**config.mk**
```make
export PLATFORM = ihp-sg13g2
export DESIGN_NAME = srpt_fetch_dma
export DESIGN_NICKNAME = d
export VERILOG_FILES = /design/src/rtl/srpt_fetch_dma_pkg.sv /design/src/rtl/srpt_fetch_dma_tag_pool.sv /design/src/rtl/srpt_fetch_dma.sv
export SDC_FILE = /design/constraint.sdc
export NUM_CORES = 2
export LEC_CHECK = 0
export BUFFER_PORTS_ARGS = -buffer_cell sg13g2_buf_2
export CORE_MARGIN = 20
export CORE_UTILIZATION = 40
export CTS_CLUSTER_SIZE = 4
export DETAILED_ROUTE_END_ITERATION = 8
export PLACE_DENSITY_LB_ADDON = 0.3
export SLEW_MARGIN = 20
export SYNTH_ARGS = -nofsm -noshare
export SYNTH_HDL_FRONTEND = slang
export SYNTH_MEMORY_MAX_BITS = 65536
export SYNTH_SLANG_ARGS = --single-unit
```
**constraint.sdc**
```tcl
create_clock -name ap_clk -period 7.21 [get_ports ap_clk]
set_input_delay 0.3605 -clock ap_clk [delete_from_list [all_inputs] [get_ports ap_clk]]
set_output_delay 0.3605 -clock ap_clk [all_outputs]
set_load 0.01 [all_outputs]
```
**src/rtl/srpt_fetch_dma_pkg.sv**
```systemverilog
// Shared definitions for the SRPT fetch DMA engine: queue entry layout,
// SRPT priority codes, data buffer geometry and DMA request layout.
package srpt_fetch_dma_pkg;

    // Fetch/update queue entry layout
    localparam int ENTRY_W         = 99;
    localparam int RPC_ID_LSB      = 0;
    localparam int RPC_ID_MSB      = 15;
    localparam int DBUFF_ID_LSB    = 16;
    localparam int DBUFF_ID_MSB    = 24;
    localparam int REMAINING_LSB   = 26;
    localparam int REMAINING_MSB   = 45;
    localparam int DBUFFERED_LSB   = 46;
    localparam int DBUFFERED_MSB   = 65;
    localparam int GRANTED_LSB     = 66;
    localparam int GRANTED_MSB     = 85;
    localparam int PRIORITY_LSB    = 86;
    localparam int PRIORITY_MSB    = 88;

    // Table and tag pool geometry
    localparam int MAX_RPCS        = 64;
    localparam int RPC_IDX_W       = 6;
    localparam int MAX_OUTSTANDING = 8;
    localparam int TAG_W           = 3;

    // On-chip data buffer geometry
    localparam int CACHE_BLOCK_SIZE = 64;
    localparam int CACHE_SIZE       = 16384;
    localparam int CACHE_OFF_W      = $clog2(CACHE_SIZE);

    // DMA read request layout
    localparam int DMA_REQ_W              = 97;
    localparam int DMA_REQ_LEN_LSB        = 0;
    localparam int DMA_REQ_LEN_MSB        = 6;
    localparam int DMA_REQ_DBUFF_ADDR_LSB = 7;
    localparam int DMA_REQ_DBUFF_ADDR_MSB = 29;
    localparam int DMA_REQ_HOST_ADDR_LSB  = 30;
    localparam int DMA_REQ_HOST_ADDR_MSB  = 93;
    localparam int DMA_REQ_TAG_LSB        = 94;
    localparam int DMA_REQ_TAG_MSB        = 96;

    typedef enum logic [2:0] {
        SRPT_INVALIDATE   = 3'd0,
        SRPT_DBUFF_UPDATE = 3'd1,
        SRPT_GRANT_UPDATE = 3'd2,
        SRPT_EMPTY        = 3'd3,
        SRPT_BLOCKED      = 3'd4,
        SRPT_ACTIVE       = 3'd5
    } srptPriority_e;

    typedef enum logic [1:0] {
        ST_IDLE   = 2'd0,
        ST_LOOKUP = 2'd1,
        ST_ISSUE  = 2'd2
    } reqState_e;

    // One cache block at most; a zero remaining count still moves a full block
    function automatic logic [6:0] calcLen(input logic [19:0] remaining);
        if (remaining == 20'd0 || remaining >= 20'(CACHE_BLOCK_SIZE)) begin
            return 7'(CACHE_BLOCK_SIZE);
        end
        return remaining[6:0];
    endfunction

endpackage

```
**src/rtl/srpt_fetch_dma_tag_pool.sv**
```systemverilog
// Tag pool for outstanding DMA reads: busy bitmap, lowest-free tag
// selection, allocate/free ports and an all-busy flag.
module srpt_tag_pool
    import srpt_fetch_dma_pkg::*;
(
    input  logic                       clk_i,
    input  logic                       rst_i,
    input  logic                       alloc_i,
    output logic [TAG_W-1:0]           alloc_tag_o,
    input  logic                       free_i,
    input  logic [TAG_W-1:0]           free_tag_i,
    output logic [MAX_OUTSTANDING-1:0] busy_o,
    output logic                       empty_o
);

    logic [MAX_OUTSTANDING-1:0] busy_q;

    assign busy_o  = busy_q;
    assign empty_o = &busy_q;

    // Pick the lowest-numbered free tag; scanning downward lets the lowest win
    always_comb begin
        alloc_tag_o = '0;
        for (int i = MAX_OUTSTANDING - 1; i >= 0; i--) begin
            if (!busy_q[i]) begin
                alloc_tag_o = TAG_W'(i);
            end
        end
    end

    // Allocation and release touch different tags, so both may happen together
    always_ff @(posedge clk_i or posedge rst_i) begin
        if (rst_i) begin
            busy_q <= '0;
        end else begin
            if (alloc_i && !empty_o) begin
                busy_q[alloc_tag_o] <= 1'b1;
            end
            if (free_i) begin
                busy_q[free_tag_i] <= 1'b0;
            end
        end
    end

endmodule

```
**src/rtl/srpt_fetch_dma.sv**
```systemverilog
// SRPT fetch DMA engine: turns fetch queue entries into tagged DMA reads of
// one cache block each and reports each completion as a data-buffer update.
module srpt_fetch_dma
    import srpt_fetch_dma_pkg::*;
(
    input  logic                 ap_clk,
    input  logic                 ap_rst,
    input  logic                 ap_ce,
    input  logic                 ap_start,
    input  logic                 fetch_in_empty_i,
    output logic                 fetch_in_read_en_o,
    input  logic [ENTRY_W-1:0]   fetch_in_data_i,
    input  logic                 addr_wr_en_i,
    input  logic [RPC_IDX_W-1:0] addr_wr_rpc_i,
    input  logic [63:0]          addr_wr_data_i,
    input  logic                 dma_req_full_i,
    output logic                 dma_req_write_en_o,
    output logic [DMA_REQ_W-1:0] dma_req_data_o,
    input  logic                 dma_cpl_empty_i,
    output logic                 dma_cpl_read_en_o,
    input  logic [TAG_W-1:0]     dma_cpl_tag_i,
    input  logic                 dbuff_out_full_i,
    output logic                 dbuff_out_write_en_o,
    output logic [ENTRY_W-1:0]   dbuff_out_data_o,
    output logic                 ap_idle,
    output logic                 ap_done,
    output logic                 ap_ready
);

    logic                       advance;
    logic                       popFetch;
    logic                       issueReq;
    logic                       cplPop;
    logic                       cplHit;

    reqState_e                  state_q;
    logic [RPC_IDX_W-1:0]       reqRpcIdx_q;
    logic [8:0]                 reqDbuffId_q;
    logic [19:0]                reqRemaining_q;
    logic [19:0]                reqDbuffered_q;
    logic [TAG_W-1:0]           reqTag_q;
    logic [63:0]                reqBase_q;

    logic [63:0]                baseTable [MAX_RPCS];

    logic [15:0]                tagRpc_q    [MAX_OUTSTANDING];
    logic [8:0]                 tagDbuffId_q[MAX_OUTSTANDING];
    logic [19:0]                tagOffset_q [MAX_OUTSTANDING];
    logic [19:0]                tagOffset_d;

    logic [TAG_W-1:0]           allocTag;
    logic [MAX_OUTSTANDING-1:0] tagBusy;
    logic                       poolEmpty;

    logic [15:0]                inRpcId;
    logic [8:0]                 inDbuffId;
    logic [19:0]                inRemaining;
    logic [19:0]                inDbuffered;
    logic                       unusedFetchBits;

    assign inRpcId     = fetch_in_data_i[RPC_ID_MSB:RPC_ID_LSB];
    assign inDbuffId   = fetch_in_data_i[DBUFF_ID_MSB:DBUFF_ID_LSB];
    assign inRemaining = fetch_in_data_i[REMAINING_MSB:REMAINING_LSB];
    assign inDbuffered = fetch_in_data_i[DBUFFERED_MSB:DBUFFERED_LSB];

    // Grant, priority and padding bits of an incoming entry play no part here
    assign unusedFetchBits = ^{fetch_in_data_i[ENTRY_W-1:PRIORITY_LSB],
                               fetch_in_data_i[GRANTED_MSB:GRANTED_LSB],
                               fetch_in_data_i[DBUFF_ID_MSB+1]};

    // Nothing moves while the block is stalled or held in reset
    assign advance  = ap_ce && ap_start && !ap_rst;
    assign popFetch = advance && (state_q == ST_IDLE) && fetch_in_empty_i && !poolEmpty;
    assign issueReq = advance && (state_q == ST_ISSUE) && dma_req_full_i;
    assign cplPop   = advance && dma_cpl_empty_i && dbuff_out_full_i;
    assign cplHit   = cplPop && tagBusy[dma_cpl_tag_i];

    assign tagOffset_d = inDbuffered + 20'(calcLen(inRemaining));

    assign fetch_in_read_en_o   = popFetch;
    assign dma_req_write_en_o   = issueReq;
    assign dma_cpl_read_en_o    = cplPop;
    assign dbuff_out_write_en_o = cplHit;
    assign ap_idle              = !ap_rst && (state_q == ST_IDLE) && (tagBusy == '0);
    assign ap_done              = 1'b1;
    assign ap_ready             = 1'b1;

    srpt_tag_pool u_tagPool (
        .clk_i       (ap_clk),
        .rst_i       (ap_rst),
        .alloc_i     (popFetch),
        .alloc_tag_o (allocTag),
        .free_i      (cplHit),
        .free_tag_i  (dma_cpl_tag_i),
        .busy_o      (tagBusy),
        .empty_o     (poolEmpty)
    );

    // Host base table; a write racing a LOOKUP read of the same slot lands after the read
    always_ff @(posedge ap_clk) begin
        if (advance && addr_wr_en_i) begin
            baseTable[addr_wr_rpc_i] <= addr_wr_data_i;
        end
    end

    // Remember what each tag is fetching so its completion can be reported
    always_ff @(posedge ap_clk) begin
        if (popFetch) begin
            tagRpc_q[allocTag]     <= inRpcId;
            tagDbuffId_q[allocTag] <= inDbuffId;
            tagOffset_q[allocTag]  <= tagOffset_d;
        end
    end

    // Request FSM: pop and latch an entry, read its base address, then issue
    always_ff @(posedge ap_clk or posedge ap_rst) begin
        if (ap_rst) begin
            state_q        <= ST_IDLE;
            reqRpcIdx_q    <= '0;
            reqDbuffId_q   <= '0;
            reqRemaining_q <= '0;
            reqDbuffered_q <= '0;
            reqTag_q       <= '0;
            reqBase_q      <= '0;
        end else if (advance) begin
            case (state_q)
                ST_IDLE: begin
                    if (popFetch) begin
                        reqRpcIdx_q    <= inRpcId[RPC_IDX_W-1:0];
                        reqDbuffId_q   <= inDbuffId;
                        reqRemaining_q <= inRemaining;
                        reqDbuffered_q <= inDbuffered;
                        reqTag_q       <= allocTag;
                        state_q        <= ST_LOOKUP;
                    end
                end
                ST_LOOKUP: begin
                    reqBase_q <= baseTable[reqRpcIdx_q];
                    state_q   <= ST_ISSUE;
                end
                ST_ISSUE: begin
                    if (dma_req_full_i) begin
                        state_q <= ST_IDLE;
                    end
                end
                default: state_q <= ST_IDLE;
            endcase
        end
    end

    // Request word is held steady for the whole of ISSUE and is zero otherwise
    always_comb begin
        dma_req_data_o = '0;
        if (state_q == ST_ISSUE) begin
            dma_req_data_o[DMA_REQ_LEN_MSB:DMA_REQ_LEN_LSB]               = calcLen(reqRemaining_q);
            dma_req_data_o[DMA_REQ_DBUFF_ADDR_MSB:DMA_REQ_DBUFF_ADDR_LSB] =
                {reqDbuffId_q, reqDbuffered_q[CACHE_OFF_W-1:0]};
            dma_req_data_o[DMA_REQ_HOST_ADDR_MSB:DMA_REQ_HOST_ADDR_LSB]   =
                reqBase_q + {44'd0, reqDbuffered_q};
            dma_req_data_o[DMA_REQ_TAG_MSB:DMA_REQ_TAG_LSB]               = reqTag_q;
        end
    end

    // Completion for a live tag becomes a data-buffer update in the same cycle
    always_comb begin
        dbuff_out_data_o = '0;
        if (cplHit) begin
            dbuff_out_data_o[RPC_ID_MSB:RPC_ID_LSB]       = tagRpc_q[dma_cpl_tag_i];
            dbuff_out_data_o[DBUFF_ID_MSB:DBUFF_ID_LSB]   = tagDbuffId_q[dma_cpl_tag_i];
            dbuff_out_data_o[DBUFFERED_MSB:DBUFFERED_LSB] = tagOffset_q[dma_cpl_tag_i];
            dbuff_out_data_o[PRIORITY_MSB:PRIORITY_LSB]   = SRPT_DBUFF_UPDATE;
        end
    end

endmodule

```
== Word level (Yosys, flattened, before mapping) ==
Memories as Yosys holds them, arrays and structs flattened. A register that Yosys moved wholly into a read port is not among the register bits.
Cells that the tools add are included.

* Reduce and logical (&&, ||, !) cells: 28
* Bitwise gates (word level): 3
* Muxes and demuxes: 34
* Order comparisons: 6
* $add $sub $neg: 2
* Eq/ne operators: 4

{| class="wikitable"
|+ Operators by type and width
! operator !! number
|-
| two-way mux 97 bit || 1
|-
| adder 64 x 20 -> 64 bit || 1
|-
| >= comparator 20 x 7 -> 1 bit (second input constant) || 2
|-
| logical NOT 20 bit || 2
|-
| two-way mux 7 bit || 4
|-
| two-way mux 25 bit || 1
|-
| two-way mux 3 bit || 8
|-
| adder 20 x 7 -> 20 bit || 1
|-
| two-way mux 20 bit || 1
|-
| logical AND 1 bit || 16
|-
| two-way mux 8 bit || 2
|-
| two-way mux 1 bit || 11
|-
| bitwise AND 8 bit || 1
|-
| logical NOT 8 bit || 1
|-
| < comparator 3 x 4 -> 1 bit (second input constant) || 2
|-
| inverter 8 bit || 1
|-
| OR 8 bit || 1
|-
| AND reduction 8 bit || 1
|-
| demux 1 bit (select 3 bit) || 2
|-
| >= comparator 3 x 1 -> 1 bit (second input constant) || 2
|-
| case mux 2 bit (3 select lines) || 1
|-
| AND reduction 3 bit || 2
|-
| two-way mux 2 bit || 2
|-
| binary-select mux 1 bit (select 3 bit) || 1
|-
| 8 further kinds || 10
|}

* Logic and storage cells: 88
* Output and inout bits: 203
* RAM bits: 4,456
* Memories kept: 4
* Input bits: 181
* Register bits: 68

{| class="wikitable"
|+ Memory list
! name !! depth !! width !! read ports !! clocked after Yosys merged registers in !! write ports !! RTL line !! source
|-
| baseTable || 64 || 64 || 1 || 1 || 1 || srpt_fetch_dma.sv:44 || <nowiki>logic [63:0] baseTable [MAX_RPCS];</nowiki>
|-
| tagOffset_q || 8 || 20 || 1 || 0 || 1 || srpt_fetch_dma.sv:48 || <nowiki>logic [19:0] tagOffset_q [MAX_OUTSTANDING];</nowiki>
|-
| tagRpc_q || 8 || 16 || 1 || 0 || 1 || srpt_fetch_dma.sv:46 || <nowiki>logic [15:0] tagRpc_q [MAX_OUTSTANDING];</nowiki>
|-
| tagDbuffId_q || 8 || 9 || 1 || 0 || 1 || srpt_fetch_dma.sv:47 || <nowiki>logic [8:0] tagDbuffId_q[MAX_OUTSTANDING];</nowiki>
|}

== Longest topological paths before layout ==
* Depth after elaboration: 16
* Mapped depth: 18
* Mapped depth without buffers: 11

== By module ==
From an unflattened synthesis, not the netlist that was laid out.

* Cells, all modules: 13,456
* Area total of the unflattened synthesis: 383,692.5 um^2

{| class="wikitable"
|+ By module, submodules not included
! module !! times used !! cells each !! area each (um^2) !! seq. area each (um^2)
|-
| srpt_fetch_dma || 1 || 13,404 || 382,907.1 || 224,368.7
|-
| srpt_tag_pool || 1 || 52 || 785.4 || 391.9
|}

== Least setup slack after synthesis ==
No wires, ideal clock.

* Kind: input-to-reg
* Start: input ap_rst
* End: memory baseTable[59][13]
* Arrival time: 3.800 ns
* Slack: 3.288 ns
* Data required time: 7.088 ns
* Cell stages on the path: 11
* Cells stage by stage: inv_1 -> and3_1 -> buf_1 -> nand3_1 -> buf_1 -> or2_1 -> buf_1 -> nor2_1 -> buf_1 -> buf_1 -> mux2_1

* Word-level cells in the longest chain between the ends: 5

{| class="wikitable"
|+ Ends and longest elaborated chain
! what !! RTL line !! source
|-
| start, declared || srpt_fetch_dma.sv:7 || <nowiki>input logic ap_rst,</nowiki>
|-
| logical NOT 1 bit (no source line) || - ||
|-
| logical AND 1 bit || srpt_fetch_dma.sv:72 || <nowiki>assign advance = ap_ce && ap_start && !ap_rst;</nowiki>
|-
| logical AND 1 bit || srpt_fetch_dma.sv:101 || <nowiki>if (advance && addr_wr_en_i) begin</nowiki>
|-
| two-way mux 1 bit || srpt_fetch_dma.sv:101 ||
|-
| two-way mux 1 bit (not written as such) || srpt_fetch_dma.sv:102 || <nowiki>baseTable[addr_wr_rpc_i] <= addr_wr_data_i;</nowiki>
|-
| end, declared || srpt_fetch_dma.sv:44 ||
|}

Every way passes these cells.

== Worst setup path after layout ==
* Start: register reqBase_q[1], read port of baseTable
* End: output dma_req_data_o[92]

* Word-level cells in the longest chain between the ends: 2

{| class="wikitable"
|+ Ends and longest elaborated chain
! what !! RTL line !! source
|-
| start, declared || srpt_fetch_dma.sv:42 || <nowiki>logic [63:0] reqBase_q;</nowiki>
|-
| adder 64 x 20 -> 64 bit || srpt_fetch_dma.sv:159 || <nowiki>reqBase_q + {44'd0, reqDbuffered_q};</nowiki>
|-
| two-way mux 97 bit || srpt_fetch_dma.sv:154 || <nowiki>if (state_q == ST_ISSUE) begin</nowiki>
|-
| end, declared || srpt_fetch_dma.sv:18 || <nowiki>output logic [DMA_REQ_W-1:0] dma_req_data_o,</nowiki>
|}

Every way passes these cells.

==> run_results.csv <==
group,metric,value,unit
clock_network,clk_pin_slew,0.02,ns
timing,setup_tns,0,ns
place,placed_cells,18530,
layout,layout_common_cells,"dfrbpq_1, tiehi, mux2_1, buf_1, buf_16",
die,die_area,1037000,um2
die,n_tap_cell,0,
clock_network,cts_tree,"done",
yosys,post_synth.cell_area_avg,28.43,um2
drt,wl_per_cell,43.27,um
flow_run,max-cap-violations,0,
clock_network,clockRootBuffer,"buf_16",
yosys,synthCells,13470,
global_route,grt_max_degree,17,
place,place_area,419800,um2
clock_network,clk_path_buf_depth,5,
layout,area_growth,29.28,%
layout,layout_commonest_cell,"dfrbpq_1",
die,initial_utilization,40.14,%
yosys,ys_seq_area_share,58.72,%
power_and_ir_drop,p_seq_share,38.9,%
layout,nets,20320,
layout,drive_gt1_share,9.741,%
global_route,grt_first_pass_wirelength,1228,mm
timing,slew_headroom,31.90,%
global_route,overflow,0,
drt,routed_wl,877.5,mm
power_and_ir_drop,clockPowerShare,46.4,%
layout,fillers,47420,
clock_network,cts_buffers,1472,
power_and_ir_drop,p_leak,32990,nW
layout,final_util,51.90,%
worst_hold_path,hold_class,"flop to flop",
power_and_ir_drop,vdd_drop_max,6479,uV
clock_network,cts.sinks,4588,
place,place_congestion,0.4882,
critical_path,worstPathArrival,4.93,ns
timing,whs,0.2785,ns
timing,rsz0062_at_grt,"no",
die,io_pins,384,
die,die_y,1.018,mm
global_route,use_metal4,0.06853,%
power_and_ir_drop,intPower,77.02,mW
power_and_ir_drop,switching_share,18.02,%
global_route,first_global_vias,136400,
critical_path,reg2reg_depth,11,
layout,stdcell_area,494800,um2
die,die_width,1.018,mm
clock_network,clk_latency,0.59,ns
drt,drt_iter0_drc,5863,
worst_hold_path,hold_depth,2,
timing,fmax,189.0,MHz
drt,antenna_left,0,
critical_path,startpoint_type,"flop",
yosys,ys_warn_count,1,
clock_network,htree_levels,8,
timing,finClkSkew,0.03200,ns
layout,fin_cells,20280,
yosys,ys_ff_latch,4588,
critical_path,required,6.85,ns
global_route,top_usage_layer,"Metal2",
global_route,grt_util_all_layers,10.56,%
timing,finalCriticalPeriod,5.291,ns
timing,min_period_over_period,73.39,%
yosys,ys_types,35,
timing,setup_slack,1.919,ns
power_and_ir_drop,p_comb_share,14.7,%
critical_path,crit_path_end_kind,"primary output",
die,coreArea,953600,um2
clock_network,cts_resized,0,
outcome,violations,"max-fanout violations",
drt,drc_errors,0,
yosys,syn-cell-area,382800,um2
clock_network,postCtsSetupBuffers,0,
place,dp_worst_setup_slack,2.087,ns
critical_path,crit_type,"flop to primary output",
timing,hold_viol_final,0,
global_route,grt_util_metal3,18.48,%
timing,drv_fanout,7,
drt,vias_per_cell,6.135,
drt,vias,124400,
global_route,antenna_found_initial,36,
critical_path,crit_fanout,8,
power_and_ir_drop,finalPower,93.99,mW
place,dpl.hpwl,639.8,mm
power_and_ir_drop,p_sw,16.94,mW
die,rows,258,
timing,tightest_slew,1.708,ns
power_and_ir_drop,pwr_density_cell,189.9,nW/um2
timing,finalSetupViolations,0,
drt,first_pass_iters,7,
outcome,status,"complete, but fails checks",
timing,finalMaxSlewViolations,0,
place,io_buffers,294,
global_route,metal2_usage,24.07,%
yosys,synth_ff_type,"dfrbpq_1",
==> timing repair <==
action                                  in CTS  in global routing
endpoints found under the hold margin     1291                  0
endpoints found under the setup margin       0                  0
hold buffers                               132                  0
==> layout make-up <==
class                      count  area (um2)  area share [%]
sequential                  4588      224800           45.42
multi-input combinational   7160      145300           29.35
clock buffer                1605       72800           14.71
tie                         4511       32740           6.616
timing repair buffer        2353       18950           3.829
inverter                      48       261.3         0.05280
antenna                       15       81.65         0.01650
==> routing by layer <==
layer   vias up  part of all wire (%)  wire, um
Metal1    63720                     -         -
Metal2    59230                    51    446800
Metal3     1417                    47    416400
Metal4       62                   1.4     12440
Metal5        -                  0.21      1855
==> kinds of logic after synthesis <==
family                 after synthesis  synth area share (%)
flip-flops                        4588                 58.72
AND/OR/NAND/NOR                    832                 1.779
multiplexers                      5814                 34.79
XOR/XNOR                            95                0.3603
buffers and inverters             1715                 3.328
AO/OA/AOI/OAI                      419                 1.018
other                                2              0.003792
==> flip-flops by register name (all words and copies together) (netlist names) <==
name and flops:
baseTable 4096, reqBase_q 64, tagDbuffId_q 72, tagRpc_q 128, reqTag_q 3, u_tagPool.busy_o 8, reqRpcIdx_q 6, state_q 2
reqDbuffId_q 9, tagOffset_q 160, reqDbuffered_q 20, reqRemaining_q 20
==> worst max-delay path, cell delays in order, from the launching register on <==
cell	delay, ns
dfrbpq_1	0.25
inv_1	0.09
a221oi_1	0.17
nor4_1	0.16
o21ai_1	0.26
a21o_2	0.20
a21o_2	0.27
nand4_1	0.79
nor4_2	0.79
buf_1	0.46
nand4_1	0.24
buf_1	0.21
nor4_2	0.13
mux2_1	0.20
buf_2	0.09
==> cells in the mapped netlist (2+ instances only) <==
| library cell | instances | share of area (%) |
|---|---|---|
| and2_1 | 45 | 0.11 |
| nor3_2 | 5 | 0.021 |
| mux4_1 | 1387 | 14 |
| a21oi_1 | 191 | 0.45 |
| nand4_1 | 21 | 0.060 |
| xnor2_1 | 52 | 0.20 |
| inv_1 | 48 | 0.068 |
| a22oi_1 | 16 | 0.045 |
| and4_1 | 3 | 0.011 |
| a221oi_1 | 7 | 0.027 |
| nor2b_1 | 60 | 0.14 |
| nor4_1 | 15 | 0.043 |
| nand2b_1 | 44 | 0.10 |
| nor3_1 | 16 | 0.038 |
| a21o_1 | 5 | 0.017 |
| and3_1 | 9 | 0.030 |
| buf_8 | 9 | 0.055 |
| xor2_1 | 43 | 0.16 |
| dfrbpq_1 | 4588 | 59 |
| buf_2 | 83 | 0.20 |
| nand2_1 | 286 | 0.54 |
| nor4_2 | 4 | 0.023 |
| o21ai_1 | 198 | 0.47 |
| nor2_1 | 262 | 0.50 |
| nand3b_1 | 3 | 0.010 |
| buf_1 | 1564 | 3.0 |
| nand3_1 | 41 | 0.097 |
| mux2_1 | 4427 | 21 |
| buf_4 | 11 | 0.042 |
| a21o_2 | 2 | 0.0076 |
| or2_1 | 7 | 0.017 |
| or3_1 | 10 | 0.033 |
==> path summary, 6_finish.rpt <==
kind | startpoint | slack [ns] | end
worst max-delay path | reqBase_q[1] | 1.92 | dma_req_data_o[92]
worst min-delay path | tagOffset_q[4][3] | 0.28 | tagOffset_q[4][3]
worst max register to register | reqRpcIdx_q[2] | 3.11 | reqBase_q[45]
worst min register to register | tagOffset_q[4][3] | 0.28 | tagOffset_q[4][3]
max in group asynchronous | ap_rst | 5.09 | reqBase_q[53]
min in group asynchronous | ap_rst | 0.58 | reqRemaining_q[18]
==> power by group through the flow <==
stage	logic, mW	registers, mW	clock network (mW)
6_report	13.9	36.6	43.6
3_5_place_dp	13.8	36.8	0
2_1_floorplan	11.3	36.5	0
3_3_place_gp	13.8	36.8	0
5_1_grt	14.4	36.7	44.8
4_1_cts	13.9	36.6	43.6
Power figures use the tool's default switching activity.
